--- config.mk ---
export PLATFORM = ihp-sg13g2
export DESIGN_NAME = neuro_ctrl_sequencer
export DESIGN_NICKNAME = d
export VERILOG_FILES = /design/src/rtl/neuro_ctrl_pkg.sv /design/src/rtl/neuro_ctrl_decode.sv /design/src/rtl/neuro_ctrl_sequencer.sv
export SDC_FILE = /design/constraint.sdc
export NUM_CORES = 1
export LEC_CHECK = 0
export ABC_AREA = 1
export BUFFER_PORTS_ARGS = -buffer_cell sg13g2_buf_2
export CORE_UTILIZATION = 45
export DETAILED_ROUTE_END_ITERATION = 6
export PLACE_DENSITY = 0.71
export SLEW_MARGIN = 20
export SYNTH_ARGS = -nofsm -noshare
export SYNTH_HDL_FRONTEND = slang
export SYNTH_HIERARCHICAL = 1
export SYNTH_SLANG_ARGS = --single-unit
export TNS_END_PERCENT = 50
--- constraint.sdc ---
create_clock -name clk -period 2.6 [get_ports clk]
set_input_delay 0.52 -clock clk [delete_from_list [all_inputs] [get_ports clk]]
set_output_delay 0.52 -clock clk [all_outputs]
set_load 0.005 [all_outputs]
--- src/rtl/neuro_ctrl_pkg.sv ---
// Shared types and encodings for the neuromorphic control sequencer.
package neuro_ctrl_pkg;

  localparam logic [6:0] OP_LOAD   = 7'b0000011;
  localparam logic [6:0] OP_STORE  = 7'b0100011;
  localparam logic [6:0] OP_RTYPE  = 7'b0110011;
  localparam logic [6:0] OP_BRANCH = 7'b1100011;
  localparam logic [6:0] OP_ITYPE  = 7'b0010011;
  localparam logic [6:0] OP_VLOAD  = 7'b0000010;
  localparam logic [6:0] OP_NEURO  = 7'b0110010;

  localparam logic [1:0] ALUOP_ADD = 2'b00;
  localparam logic [1:0] ALUOP_BR  = 2'b01;
  localparam logic [1:0] ALUOP_R   = 2'b10;

  typedef struct packed {
    logic       branch;
    logic       memtoreg;
    logic       memwrite;
    logic       alusrc;
    logic       regwrite;
    logic       wvr_write;
    logic       svr_write;
    logic       nsr_write;
    logic       nsr_write1;
    logic       nacc_vl;
    logic       sor_nacc;
    logic [1:0] aluop;
  } ctrl_bundle_t;

  typedef enum logic [0:0] {StIdle, StSeq} seq_state_e;

endpackage

--- src/rtl/neuro_ctrl_decode.sv ---
// Combinational opcode/funct3 decoder producing the control bundle and vector flag.
module neuro_ctrl_decode
  import neuro_ctrl_pkg::*;
(
  input  logic [6:0]   opcode,
  input  logic [2:0]   funct3,
  output ctrl_bundle_t ctrl,
  output logic         is_vector
);

  // Decode table; anything not listed stays at zero.
  always_comb begin
    ctrl      = '0;
    is_vector = 1'b0;
    unique case (opcode)
      OP_LOAD: begin
        ctrl.alusrc   = 1'b1;
        ctrl.memtoreg = 1'b1;
        ctrl.regwrite = 1'b1;
      end
      OP_STORE: begin
        ctrl.alusrc   = 1'b1;
        ctrl.memwrite = 1'b1;
      end
      OP_RTYPE: begin
        if (funct3 == 3'b111) begin
          ctrl.nsr_write1 = 1'b1;
          ctrl.memtoreg   = 1'b1;
          ctrl.aluop      = ALUOP_ADD;
        end else begin
          ctrl.regwrite = 1'b1;
          ctrl.aluop    = ALUOP_R;
        end
      end
      OP_BRANCH: begin
        ctrl.branch = 1'b1;
        ctrl.aluop  = ALUOP_BR;
      end
      OP_ITYPE: begin
        ctrl.alusrc   = 1'b1;
        ctrl.regwrite = 1'b1;
      end
      OP_VLOAD: begin
        ctrl.alusrc    = 1'b1;
        ctrl.memtoreg  = 1'b1;
        ctrl.wvr_write = (funct3 < 3'd3);
        ctrl.svr_write = (funct3 >= 3'd3) && (funct3 <= 3'd5);
        // funct3 6/7 is a single no-write micro-op
        is_vector      = (funct3 <= 3'd5);
      end
      OP_NEURO: begin
        ctrl.nsr_write = 1'b1;
        ctrl.sor_nacc  = (funct3 < 3'd4);
        ctrl.nacc_vl   = (funct3 == 3'b001);
        is_vector      = (funct3 == 3'b001);
      end
      default: begin
        ctrl      = '0;
        is_vector = 1'b0;
      end
    endcase
  end

endmodule

--- src/rtl/neuro_ctrl_sequencer.sv ---
// Registered control sequencer: decodes, latches the bundle and expands vector ops per lane.
module neuro_ctrl_sequencer
  import neuro_ctrl_pkg::*;
#(
  parameter int unsigned NUM_LANES = 4,
  parameter int unsigned LANE_W    = (NUM_LANES > 1) ? $clog2(NUM_LANES) : 1
) (
  input  logic              clk,
  input  logic              rst,
  input  logic              valid_in,
  input  logic [6:0]        opcode,
  input  logic [2:0]        funct3,
  input  logic [LANE_W:0]   vl_in,
  input  logic              stall,
  input  logic              flush,
  output logic              ready_out,
  output logic              valid_out,
  output logic              branch,
  output logic              memtoreg,
  output logic              memwrite,
  output logic              alusrc,
  output logic              regwrite,
  output logic              wvr_write,
  output logic              svr_write,
  output logic              nsr_write,
  output logic              nsr_write1,
  output logic              nacc_vl,
  output logic              sor_nacc,
  output logic [1:0]        aluop,
  output logic [LANE_W-1:0] lane_idx,
  output logic              lane_last
);

  localparam logic [LANE_W:0]   NumLanesW = (LANE_W + 1)'(NUM_LANES);
  localparam logic [LANE_W-1:0] MaxIdx    = LANE_W'(NUM_LANES - 1);

  seq_state_e   state_q, state_d;
  ctrl_bundle_t bundle_q, bundle_d;
  logic         valid_q, valid_d;
  logic [LANE_W-1:0] lane_idx_q, lane_idx_d;
  logic              lane_last_q, lane_last_d;
  // Final lane index (L-1) of the instruction in flight
  logic [LANE_W-1:0] last_idx_q, last_idx_d;

  ctrl_bundle_t      dec_ctrl;
  logic              dec_is_vector;
  logic [LANE_W-1:0] new_last_idx;
  logic [LANE_W-1:0] lane_inc;
  logic              accept;

  neuro_ctrl_decode u_decode (
    .opcode    (opcode),
    .funct3    (funct3),
    .ctrl      (dec_ctrl),
    .is_vector (dec_is_vector)
  );

  assign accept   = valid_in & ready_out & ~stall & ~flush;
  assign lane_inc = lane_idx_q + LANE_W'(1);

  // Clamp the requested lane count and express it as the final lane index.
  always_comb begin
    if (!dec_is_vector || (vl_in == '0)) begin
      new_last_idx = '0;
    end else if (vl_in > NumLanesW) begin
      new_last_idx = MaxIdx;
    end else begin
      new_last_idx = LANE_W'(vl_in - 1'b1);
    end
  end

  // FSM state register.
  always_ff @(posedge clk) begin
    if (rst) begin
      state_q <= StIdle;
    end else begin
      state_q <= state_d;
    end
  end

  // FSM next-state: flush beats stall; a stall freezes the sequence.
  always_comb begin
    state_d = state_q;
    if (flush) begin
      state_d = StIdle;
    end else if (!stall) begin
      unique case (state_q)
        StIdle: if (accept && (new_last_idx != '0)) state_d = StSeq;
        StSeq:  if (lane_inc == last_idx_q) state_d = StIdle;
        default: state_d = StIdle;
      endcase
    end
  end

  // FSM outputs: ready only while idle, which includes the cycle showing the final lane.
  always_comb begin
    ready_out = (state_q == StIdle);
  end

  // Next values of the output register and lane bookkeeping.
  always_comb begin
    valid_d     = valid_q;
    bundle_d    = bundle_q;
    lane_idx_d  = lane_idx_q;
    lane_last_d = lane_last_q;
    last_idx_d  = last_idx_q;
    if (flush) begin
      valid_d     = 1'b0;
      bundle_d    = '0;
      lane_idx_d  = '0;
      lane_last_d = 1'b0;
    end else if (!stall) begin
      if (state_q == StSeq) begin
        lane_idx_d  = lane_inc;
        lane_last_d = (lane_inc == last_idx_q);
      end else if (accept) begin
        valid_d     = 1'b1;
        bundle_d    = dec_ctrl;
        lane_idx_d  = '0;
        lane_last_d = (new_last_idx == '0);
        last_idx_d  = new_last_idx;
      end else begin
        // Bubble
        valid_d     = 1'b0;
        bundle_d    = '0;
        lane_idx_d  = '0;
        lane_last_d = 1'b0;
      end
    end
  end

  // Output and lane registers.
  always_ff @(posedge clk) begin
    if (rst) begin
      valid_q     <= 1'b0;
      bundle_q    <= '0;
      lane_idx_q  <= '0;
      lane_last_q <= 1'b0;
      last_idx_q  <= '0;
    end else begin
      valid_q     <= valid_d;
      bundle_q    <= bundle_d;
      lane_idx_q  <= lane_idx_d;
      lane_last_q <= lane_last_d;
      last_idx_q  <= last_idx_d;
    end
  end

  assign valid_out  = valid_q;
  assign branch     = bundle_q.branch;
  assign memtoreg   = bundle_q.memtoreg;
  assign memwrite   = bundle_q.memwrite;
  assign alusrc     = bundle_q.alusrc;
  assign regwrite   = bundle_q.regwrite;
  assign wvr_write  = bundle_q.wvr_write;
  assign svr_write  = bundle_q.svr_write;
  assign nsr_write  = bundle_q.nsr_write;
  assign nsr_write1 = bundle_q.nsr_write1;
  assign nacc_vl    = bundle_q.nacc_vl;
  assign sor_nacc   = bundle_q.sor_nacc;
  assign aluop      = bundle_q.aluop;
  assign lane_idx   = lane_idx_q;
  assign lane_last  = lane_last_q;

endmodule

==> impl_metrics.tcl <==
set metrics [dict create \
    fmax_mhz 782.2 \
    leakage_nw 114.6 \
    dp_hpwl_um 3444 \
    cts_tree "built" \
    routed_wl_um 4205 \
    cp-start-kind "primary input" \
    drv_fanout 0 \
    num_antenna_cells 0 \
    slew_headroom_pct 89.74 \
    crit_arrival_ps 1360 \
    ctsHoldBuffers 0 \
    grt_pass1_vias 1108 \
    grt_max_degree 9 \
    h-tree-depth 2 \
    slew_violations 0 \
    fin_worst_skew_ps 11.52 \
    tap_cells 0 \
    rrSetupSlack_ps 1520 \
    syn_area_um2 2070 \
    synth.avg_cell_area_um2 14.79 \
    layout-drive-gt1-share_pct 30.00 \
    finalCritPeriodShare_pct 49.17 \
    hold_viol 0 \
    vdd_drop_max_mv 1.125 \
    worstPathRequired_ps 2690 \
    postSynthCellCount 140 \
    synth.distinct_cells 27 \
    fin_util_pct 59.33 \
    first_iter_violations 53 \
    rows 17 \
    hold_depth 2 \
    pwr_density_cell_nw_per_um2 218.5 \
    ys_ff_latch 20 \
    antenna_found_initial 0 \
    post_cts_resized 0 \
    status "complete, no violations" \
    dr.pass1.iters 4 \
    drcViolationCount 0 \
    start_util_pct 47.94 \
    criticalPathCategory "primary input to register" \
    nNetsFinal 220 \
    yosysWarnings 4 \
    wl_per_cell_um 21.03 \
    end_kind "register" \
    clkSlewWorstSetupHoldPaths_ps 70 \
    dieArea_um2 10570 \
    io_pins 36 \
    reg2reg_depth 8 \
    postCtsSetupBuffers 0 \
    overflow 0 \
    grt_usage_pct 5.910 \
    area_delta_synth_final_pct 23.75 \
    portBuffers 35 \
    hold_path_class "register to register" \
    cts_buffers 5 \
    die_x_um 102.8 \
    grt_pass1_wl_um 6710 \
    yosysSeqAreaShare_pct 47.34 \
    rsz0062_at_grt "false" \
    finalCriticalPeriod_ps 1278 \
    via_per_inst 5.390 \
    drv_cap 0 \
    cts_sinks 20 \
    vias 1078 \
    clk_latency_ps 200 \
    setup_viol 0 \
    clk_path_buf_depth 2 \
    cts_root_buf "buf_2" \
    core_area_um2 4318 \
    die-height_um 102.8 \
    route.antenna.remaining_nets 0 \
    routabilityCongestion 0.4709 \
    worst_pin_slew_ps 257.2 \
    totalPowerFinal_mw 0.5598 \
    crit_path_max_fanout 8 \
    tns_ps 0 \
]
==> cell usage in the layout, fill, tap and decap left out <==
master    instances
nor4_1            2
nor2b_1           3
inv_2             5
nand3b_1          1
nor4_2            1
a21oi_2           1
tiehi            20
a21o_1            2
inv_1            13
a21oi_1           7
dfrbpq_1         20
a22oi_1          13
nor2_1           25
buf_1             5
nand2_2           5
nor3_2            6
inv_4             1
or2_1             1
buf_2            40
o21ai_1           2
nand4_1           1
nand2_1          16
nand2b_1          1
nand3_1           6
nor2_2            1
xor2_1            1
xnor2_1           1
==> stage by stage <==
step	cell area, um2	hold slack, ps	worst slack (ps)	cells
3_3_place_gp	2517	300.2	1179	195
5_1_grt	2562	348.4	1242	200
2_1_floorplan	2208	291.2	1367	159
6_report	2562	324.8	1322	200
3_5_place_dp	2517	309.8	1163	195
4_1_cts	2562	327.0	1335	200
==> kinds of logic after synthesis <==
logic type,after synthesis,share of synthesized area (%)
other cells,1,0.3507
compound gates,25,12.69
simple gates,69,30.33
xor+xnor,2,1.403
buf+inv,23,7.890
flops,20,47.34
==> metal layers <==
layer,up-vias,GRT usage (%),wire length [um]
Metal5,-,0,0
Metal4,0,0,131
Metal3,26,9.038,1784
Metal2,474,15.45,2289
Metal1,578,-,-
==> report_power, final <==
| group | internal (mW) | switching [mW] | total [mW] |
|---|---|---|---|
| logic | 0.0142 | 0.0268 | 0.0410 |
| registers | 0.415 | 0.000494 | 0.415 |
| clock network | 0.0383 | 0.0652 | 0.104 |
| total | 0.467 | 0.0925 | 0.560 |
==> cells in the mapped netlist <==
cell type	count	area [um2]
a21oi_1	7	63.50
nand3b_1	1	12.70
nor4_2	1	21.77
nand2_1	16	116.1
nor2b_1	3	27.22
inv_1	13	70.76
a21o_1	2	25.40
dfrbpq_1	20	979.8
o21ai_1	2	18.14
or2_1	1	9.072
xor2_1	1	14.52
buf_1	3	21.77
buf_8	1	23.59
inv_4	1	10.89
nor2_2	1	10.89
tiehi	1	7.258
nor4_1	2	21.77
a21oi_2	1	14.52
nor3_2	6	97.98
nand2b_1	1	9.072
nand4_1	1	10.89
xnor2_1	1	14.52
a22oi_1	13	141.0
nand3_1	6	54.43
nor2_1	25	181.4
nand2_2	5	54.43
inv_2	5	36.29
==> final cells by class <==
type,count,area [um2]
multi-input combinational,96,919.9
timing repair buffer,40,353.8
fill,265,1756
sequential,20,979.8
clock buffer,5,45.36
inverter,19,117.9
tie,20,145.2
==> worst max-delay path, stage by stage <==
cell and delay [ps]:
buf_2 90, inv_4 30, nand2_2 120, nor3_2 140, buf_1 190, nand3_1 130
nand2_1 50, nor2_1 40, nor2_1 50
==> path summary, 6_finish.rpt <==
path                                 from         to
worst max register to register    state_q  lane_last
worst max-delay path                stall  lane_last
worst min-delay path            valid_out  valid_out
worst min register to register  valid_out  valid_out
Note: power is estimated with default switching activity, not from simulation.
